`config.mk`:
```
export PLATFORM = asap7
export DESIGN_NAME = wb_master_bridge
export DESIGN_NICKNAME = d
export VERILOG_FILES = /design/src/rtl/wb_master_bridge.sv
export SDC_FILE = /design/constraint.sdc
export NUM_CORES = 1
export LEC_CHECK = 0
export BUFFER_PORTS_ARGS = -buffer_cell BUFx4_ASAP7_75t_R
export CORE_AREA = 0.5 0.5 12.1 12.3
export CORNER = WC
export CTS_BUF_LIST = BUFx4_ASAP7_75t_R BUFx8_ASAP7_75t_R
export DETAILED_ROUTE_END_ITERATION = 10
export DIE_AREA = 0 0 12.6 12.8
export PLACE_DENSITY = 0.91
export RECOVER_POWER = 100
export SLEW_MARGIN = 0
export SYNTH_ARGS = -nofsm -noshare
export SYNTH_HDL_FRONTEND = slang
export SYNTH_SLANG_ARGS = --single-unit
```
`constraint.sdc`:
```
# times in ps, capacitances in fF
create_clock -name wb_clk_i -period 790 [get_ports wb_clk_i]
set_input_delay 158 -clock wb_clk_i [delete_from_list [all_inputs] [get_ports wb_clk_i]]
set_output_delay 158 -clock wb_clk_i [all_outputs]
set_load 2 [all_outputs]
```
`src/rtl/wb_master_bridge.sv`:
```
// -----------------------------------------------------------------------------
// wb_master_bridge
//
// Purpose:
//   Wishbone classic initiator for on-chip test/debug logic. Each command taken
//   on the valid/ready command port becomes exactly one single-beat Wishbone
//   cycle on the user project's slave bus. The outcome (read data or status)
//   is returned on a valid/ready response port. Only one transaction is in
//   flight at a time: IDLE -> BUS -> RESP -> IDLE.
//
// Parameters:
//   ADDR_W          Wishbone address width
//   DATA_W          Wishbone data width (select width is DATA_W/8)
//   TIMEOUT_CYCLES  ack wait limit in BUS cycles, 1..65535 (timeout build only)
//
// Optional feature (compile-time macro):
//   WBM_TIMEOUT_EN  when defined, a 16-bit counter aborts a BUS phase that
//                   sees no ack for TIMEOUT_CYCLES cycles and reports
//                   rsp_err=1. When undefined, no counter exists, rsp_err is
//                   constant 0 and BUS waits for ack indefinitely.
//
// Ports:
//   wb_clk_i, wb_rst_ni          clock; asynchronous active-low reset
//   cmd_valid/cmd_ready          command handshake
//   cmd_we/adr/dat/sel           command payload (1 = write)
//   rsp_valid/rsp_ready          response handshake
//   rsp_dat, rsp_err             read data (0 for writes/timeouts), timeout flag
//   wbm_cyc_o/stb_o/we_o/adr_o/dat_o/sel_o   registered Wishbone outputs
//   wbm_dat_i, wbm_ack_i                     Wishbone returns
// -----------------------------------------------------------------------------
module wb_master_bridge #(
  parameter int ADDR_W         = 32,
  parameter int DATA_W         = 32,
  parameter int TIMEOUT_CYCLES = 255
) (
  input  logic                wb_clk_i,
  input  logic                wb_rst_ni,
  input  logic                cmd_valid,
  output logic                cmd_ready,
  input  logic                cmd_we,
  input  logic [ADDR_W-1:0]   cmd_adr,
  input  logic [DATA_W-1:0]   cmd_dat,
  input  logic [DATA_W/8-1:0] cmd_sel,
  output logic                rsp_valid,
  input  logic                rsp_ready,
  output logic [DATA_W-1:0]   rsp_dat,
  output logic                rsp_err,
  output logic                wbm_cyc_o,
  output logic                wbm_stb_o,
  output logic                wbm_we_o,
  output logic [ADDR_W-1:0]   wbm_adr_o,
  output logic [DATA_W-1:0]   wbm_dat_o,
  output logic [DATA_W/8-1:0] wbm_sel_o,
  input  logic [DATA_W-1:0]   wbm_dat_i,
  input  logic                wbm_ack_i
);

  localparam int SEL_W = DATA_W / 8;

  if (TIMEOUT_CYCLES < 1 || TIMEOUT_CYCLES > 65535) begin : g_bad_timeout
    $error("wb_master_bridge: TIMEOUT_CYCLES must be within 1..65535");
  end

  typedef enum logic [1:0] {
    IDLE = 2'd0,
    BUS  = 2'd1,
    RESP = 2'd2
  } state_t;

  state_t              state_q, state_d;
  logic                cmd_ready_d;
  logic                cyc_d, stb_d, we_d;
  logic [ADDR_W-1:0]   adr_d;
  logic [DATA_W-1:0]   dat_d;
  logic [SEL_W-1:0]    sel_d;
  logic                rsp_valid_d;
  logic [DATA_W-1:0]   rsp_dat_d;
  logic                rsp_err_d;

`ifdef WBM_TIMEOUT_EN
  // The last BUS cycle allowed without ack is the one in which the counter
  // would step up to TIMEOUT_CYCLES, so cyc stays high exactly that many cycles.
  localparam logic [15:0] TERM_CNT = 16'(TIMEOUT_CYCLES - 1);
  logic [15:0] cnt_q, cnt_d;
`endif

  // Next-state and next-output logic; every register holds by default.
  always_comb begin
    state_d     = state_q;
    cmd_ready_d = cmd_ready;
    cyc_d       = wbm_cyc_o;
    stb_d       = wbm_stb_o;
    we_d        = wbm_we_o;
    adr_d       = wbm_adr_o;
    dat_d       = wbm_dat_o;
    sel_d       = wbm_sel_o;
    rsp_valid_d = rsp_valid;
    rsp_dat_d   = rsp_dat;
    rsp_err_d   = rsp_err;
`ifdef WBM_TIMEOUT_EN
    cnt_d       = cnt_q;
`endif

    unique case (state_q)
      IDLE: begin
        // cmd_ready is registered, so it rises on the first edge after reset.
        cmd_ready_d = 1'b1;
        if (cmd_valid && cmd_ready) begin
          cmd_ready_d = 1'b0;
          we_d        = cmd_we;
          adr_d       = cmd_adr;
          dat_d       = cmd_dat;
          sel_d       = cmd_sel;
          cyc_d       = 1'b1;
          stb_d       = 1'b1;
          state_d     = BUS;
`ifdef WBM_TIMEOUT_EN
          cnt_d       = '0;
`endif
        end
      end

      BUS: begin
        cmd_ready_d = 1'b0;
        if (wbm_ack_i) begin
          // Ack takes priority over a coinciding terminal count.
          cyc_d       = 1'b0;
          stb_d       = 1'b0;
          rsp_valid_d = 1'b1;
          rsp_dat_d   = wbm_we_o ? '0 : wbm_dat_i;
          rsp_err_d   = 1'b0;
          state_d     = RESP;
        end
`ifdef WBM_TIMEOUT_EN
        else if (cnt_q == TERM_CNT) begin
          cyc_d       = 1'b0;
          stb_d       = 1'b0;
          rsp_valid_d = 1'b1;
          rsp_dat_d   = '0;
          rsp_err_d   = 1'b1;
          state_d     = RESP;
        end else begin
          cnt_d = cnt_q + 16'd1;
        end
`endif
      end

      RESP: begin
        // No command overlap: cmd_ready only returns after the response leaves.
        cmd_ready_d = 1'b0;
        if (rsp_ready) begin
          rsp_valid_d = 1'b0;
          cmd_ready_d = 1'b1;
          state_d     = IDLE;
        end
      end

      default: begin
        state_d     = IDLE;
        cmd_ready_d = 1'b0;
        cyc_d       = 1'b0;
        stb_d       = 1'b0;
        rsp_valid_d = 1'b0;
      end
    endcase
  end

  // State and output registers; reset clears everything, including the
  // in-flight command and any pending response.
  always_ff @(posedge wb_clk_i or negedge wb_rst_ni) begin
    if (!wb_rst_ni) begin
      state_q   <= IDLE;
      cmd_ready <= 1'b0;
      wbm_cyc_o <= 1'b0;
      wbm_stb_o <= 1'b0;
      wbm_we_o  <= 1'b0;
      wbm_adr_o <= '0;
      wbm_dat_o <= '0;
      wbm_sel_o <= '0;
      rsp_valid <= 1'b0;
      rsp_dat   <= '0;
    end else begin
      state_q   <= state_d;
      cmd_ready <= cmd_ready_d;
      wbm_cyc_o <= cyc_d;
      wbm_stb_o <= stb_d;
      wbm_we_o  <= we_d;
      wbm_adr_o <= adr_d;
      wbm_dat_o <= dat_d;
      wbm_sel_o <= sel_d;
      rsp_valid <= rsp_valid_d;
      rsp_dat   <= rsp_dat_d;
    end
  end

`ifdef WBM_TIMEOUT_EN
  always_ff @(posedge wb_clk_i or negedge wb_rst_ni) begin
    if (!wb_rst_ni) begin
      cnt_q   <= '0;
      rsp_err <= 1'b0;
    end else begin
      cnt_q   <= cnt_d;
      rsp_err <= rsp_err_d;
    end
  end
`else
  assign rsp_err = 1'b0;

  // Without the timeout there is no error source; the next-value term stays
  // constant and is deliberately left unconnected.
  logic unused_rsp_err_d;
  assign unused_rsp_err_d = rsp_err_d;
`endif

endmodule
```
==> results.sh <==
export IMPL_synth_comb_area_leader="simple AND/OR/NAND/NOR gates"
export IMPL_power_w=0.000614
export IMPL_grt_max_degree=108
export IMPL_cts_tree="built"
export IMPL_cts_buffers=9
export IMPL_hold_viol=0
export IMPL_synth_distinct_cells=20
export IMPL_p_per_area_nw_per_um2=6270
export IMPL_p_clk_frac=0.105
export IMPL_synth_area_leaders="DFFASRHQNx1 56%, AND5x1 16%, AO21x1 11%, INVx1 6.5%, BUFx2 5.5%"
export IMPL_clkSlewWorstSetupHoldPaths_ps=41
export IMPL_power_switching_w=0.000223
export IMPL_seqPwrFrac=0.353
export IMPL_synthAdderAreaFrac=0
export IMPL_chipHeight_um=12.8
export IMPL_crit_buf_inv=2
export IMPL_htreeDepth=3
export IMPL_final_setup_skew_ps=5.51
export IMPL_m2Wirelength_um=550
export IMPL_layout_drive_gt1_share=0.324
export IMPL_leakage_nw=971
export IMPL_syn_mean_instance_area_um2=0.146
export IMPL_dp_hpwl_um=1230
export IMPL_clk_latency_ps=94
export IMPL_finalWirelength_um=1730
export IMPL_initial_core_util=0.534
export IMPL_ios=212
export IMPL_die_x_um=12.6
export IMPL_tns_ps=0
export IMPL_final_cell_mix="222 x BUFx4, 106 x INVx1, 106 x DFFASRHQNx1, 106 x TIEHIx1, 101 x AND5x1"
export IMPL_switching_share=0.363
export IMPL_ctsLongestPathBuffers=2
export IMPL_grt_use_total=0.132
export IMPL_nets=873
export IMPL_fin_crit_sh=0.706
export IMPL_tightest_slew_ps=524
export IMPL_drt_vias_per_instance=7.14
export IMPL_slowest_delay_ps=111
export IMPL_n_antenna_cell=0
export IMPL_routabilityCongestion=0.570
export IMPL_crit_family="buffers and inverters"
export IMPL_port_buffers=210
export IMPL_max_slew_margin=-0.636
export IMPL_yosysTopAreaCellShare=0.561
export IMPL_synth_xor_area_frac=0
export IMPL_yosys_area_top_type="DFFASRHQNx1"
export IMPL_finalSetupViolations=0
export IMPL_grt_pass1_wl_um=2790
export IMPL_num_vias=6124
export IMPL_fp_row_count=43
export IMPL_path_cells="INVx2 -> BUFx4"
export IMPL_synth_compound_area_frac=0.133
export IMPL_violations="slew limit"
export IMPL_synth_simple_area_share=0.175
export IMPL_internal_power_w=0.000390
export IMPL_cts_resized_gates=0
export IMPL_wl_m3_um=836
export IMPL_final_area_um2=98.0
export IMPL_ys_warn_count=1
export IMPL_synth_seq_cells=106
export IMPL_layout_commonest_cell="BUFx4"
export IMPL_drtPass1Iterations=4
export IMPL_grt_pass1_vias=5757
export IMPL_rsz0062_at_grt="no"
export IMPL_cp_end_kind="primary output"
export IMPL_status="finished, violations left"
export IMPL_slew_violations=217
export IMPL_syn_area_um2=71.6
export IMPL_path_class="flop to primary output"
export IMPL_top_layer_used="M5"
export IMPL_wl_per_cell_um=2.02
export IMPL_dieArea_um2=161
export IMPL_overflow=0
export IMPL_hp_class="primary input to flop"
export IMPL_start_kind="flop"
export IMPL_cp_slowest_cell="DFFASRHQNx1"
export IMPL_fmax_ghz=1.79
export IMPL_ys_seq_area_frac=0.561
export IMPL_routed_wl_m4_um=282
export IMPL_ir_drop_mv=2.50
export IMPL_fin_crit_ps=557
export IMPL_power_share_combinational=0.542
export IMPL_postCtsSetupBuffers=0
export IMPL_cts_sinks=106
export IMPL_core_area_um2=134
export IMPL_cp_data_required_time_ps=632
export IMPL_drcViolationCount=0
export IMPL_arrival_ps=399
export IMPL_antenna_left=0
export IMPL_drtIter0Drc=264
export IMPL_critical_path_max_fanout=44
export IMPL_areaGrowthSynthToFinish_pct=36.8
export IMPL_place_area_um2=96.4
export IMPL_cap_violations=0
export IMPL_synth_cells=489
export IMPL_cts_root_buf="BUFx4"
export IMPL_cts_hold_buffers=0
layer usage:
layer / global-route usage / up-vias
M7: 0 / -
M6: 0 / 0
M5: 0.0382 / 0
M4: 0.0604 / 105
M3: 0.256 / 641
M2: 0.301 / 3206
M1: - / 2172
tightest hold or removal path, stage by stage:
cell and delay [ps]:
BUFx4 30, OR3x1 24, NAND2x1 11
power by group through the flow:
| stage | registers [W] | logic (W) | clock network (W) |
|---|---|---|---|
| 6_report | 0.000216 | 0.000333 | 0.0000646 |
| 5_1_grt | 0.000219 | 0.000347 | 0.0000683 |
| 3_5_place_dp | 0.000220 | 0.000330 | 0 |
| 3_3_place_gp | 0.000219 | 0.000324 | 0 |
| 2_1_floorplan | 0.000218 | 0.000216 | 0 |
| 4_1_cts | 0.000217 | 0.000332 | 0.0000646 |
path summary, 6_finish.rpt:
kind / from / to / slack [ps] / cells after the start
hold / removal: rsp_ready / state_q[1]$_DFFE_PN0P_ / 99 / 3
min in group asynchronous: wb_rst_ni / wbm_dat_o[16]$_DFFE_PN0P_ / 133 / 1
setup / recovery: cmd_ready$_DFF_PN0_ / cmd_ready / 233 / 2
max in group asynchronous: wb_rst_ni / wbm_dat_o[12]$_DFFE_PN0P_ / 327 / 2
setup reg to reg: state_q[1]$_DFFE_PN0P_ / wbm_adr_o[11]$_DFFE_PN0P_ / 236 / 3
hold reg to reg: wbm_dat_o[31]$_DFFE_PN0P_ / wbm_dat_o[31]$_DFFE_PN0P_ / 101 / 2
logic make-up after synthesis:
group / count (synthesis)
AOI/OAI and AO/OA: 106
buffers and inverters: 166
DFF: 106
other: 2
and+or+nand+nor: 109
area by class of cell:
cell class / instances / area (um^2)
tie cells: 107 / 4.68
inverters: 109 / 4.81
fillers: 641 / 36.2
repair buffers: 219 / 22.1
clock inverters: 2 / 0.146
flip-flops and latches: 106 / 40.2
clock buffers: 14 / 1.50
well taps: 86 / 2.51
multi-input cells: 215 / 22.0
registers in the layout (all words and copies together) (netlist names), 2 cells and up:
register   count
wbm_sel_o      4
state_q        2
wbm_adr_o     32
wbm_dat_o     32
rsp_dat       32
per-stage QoR:
step | setup slack, ps | hold WS [ps] | instances | util
after floorplan | 427 | 113 | 594 | -
after global placement | 236 | 102 | 842 | 0.719
after detailed placement | 228 | 102 | 842 | 0.719
after CTS | 231 | 93.8 | 858 | 0.731
after global routing | 217 | 93.8 | 858 | 0.730
final | 233 | 99.4 | 858 | 0.730
synth_stat cells, drive strengths merged:
master       n
OR3          3
TIEHI        1
INV        109
TIELO        1
NAND2        1
OA211        1
OA21         1
AO221        1
BUF         57
OR4          1
DFFASRHQN  106
AO32         1
AND5       101
AO21       102
AND3         2
NOR2         1
Note: power is estimated with default switching activity, not from simulation.
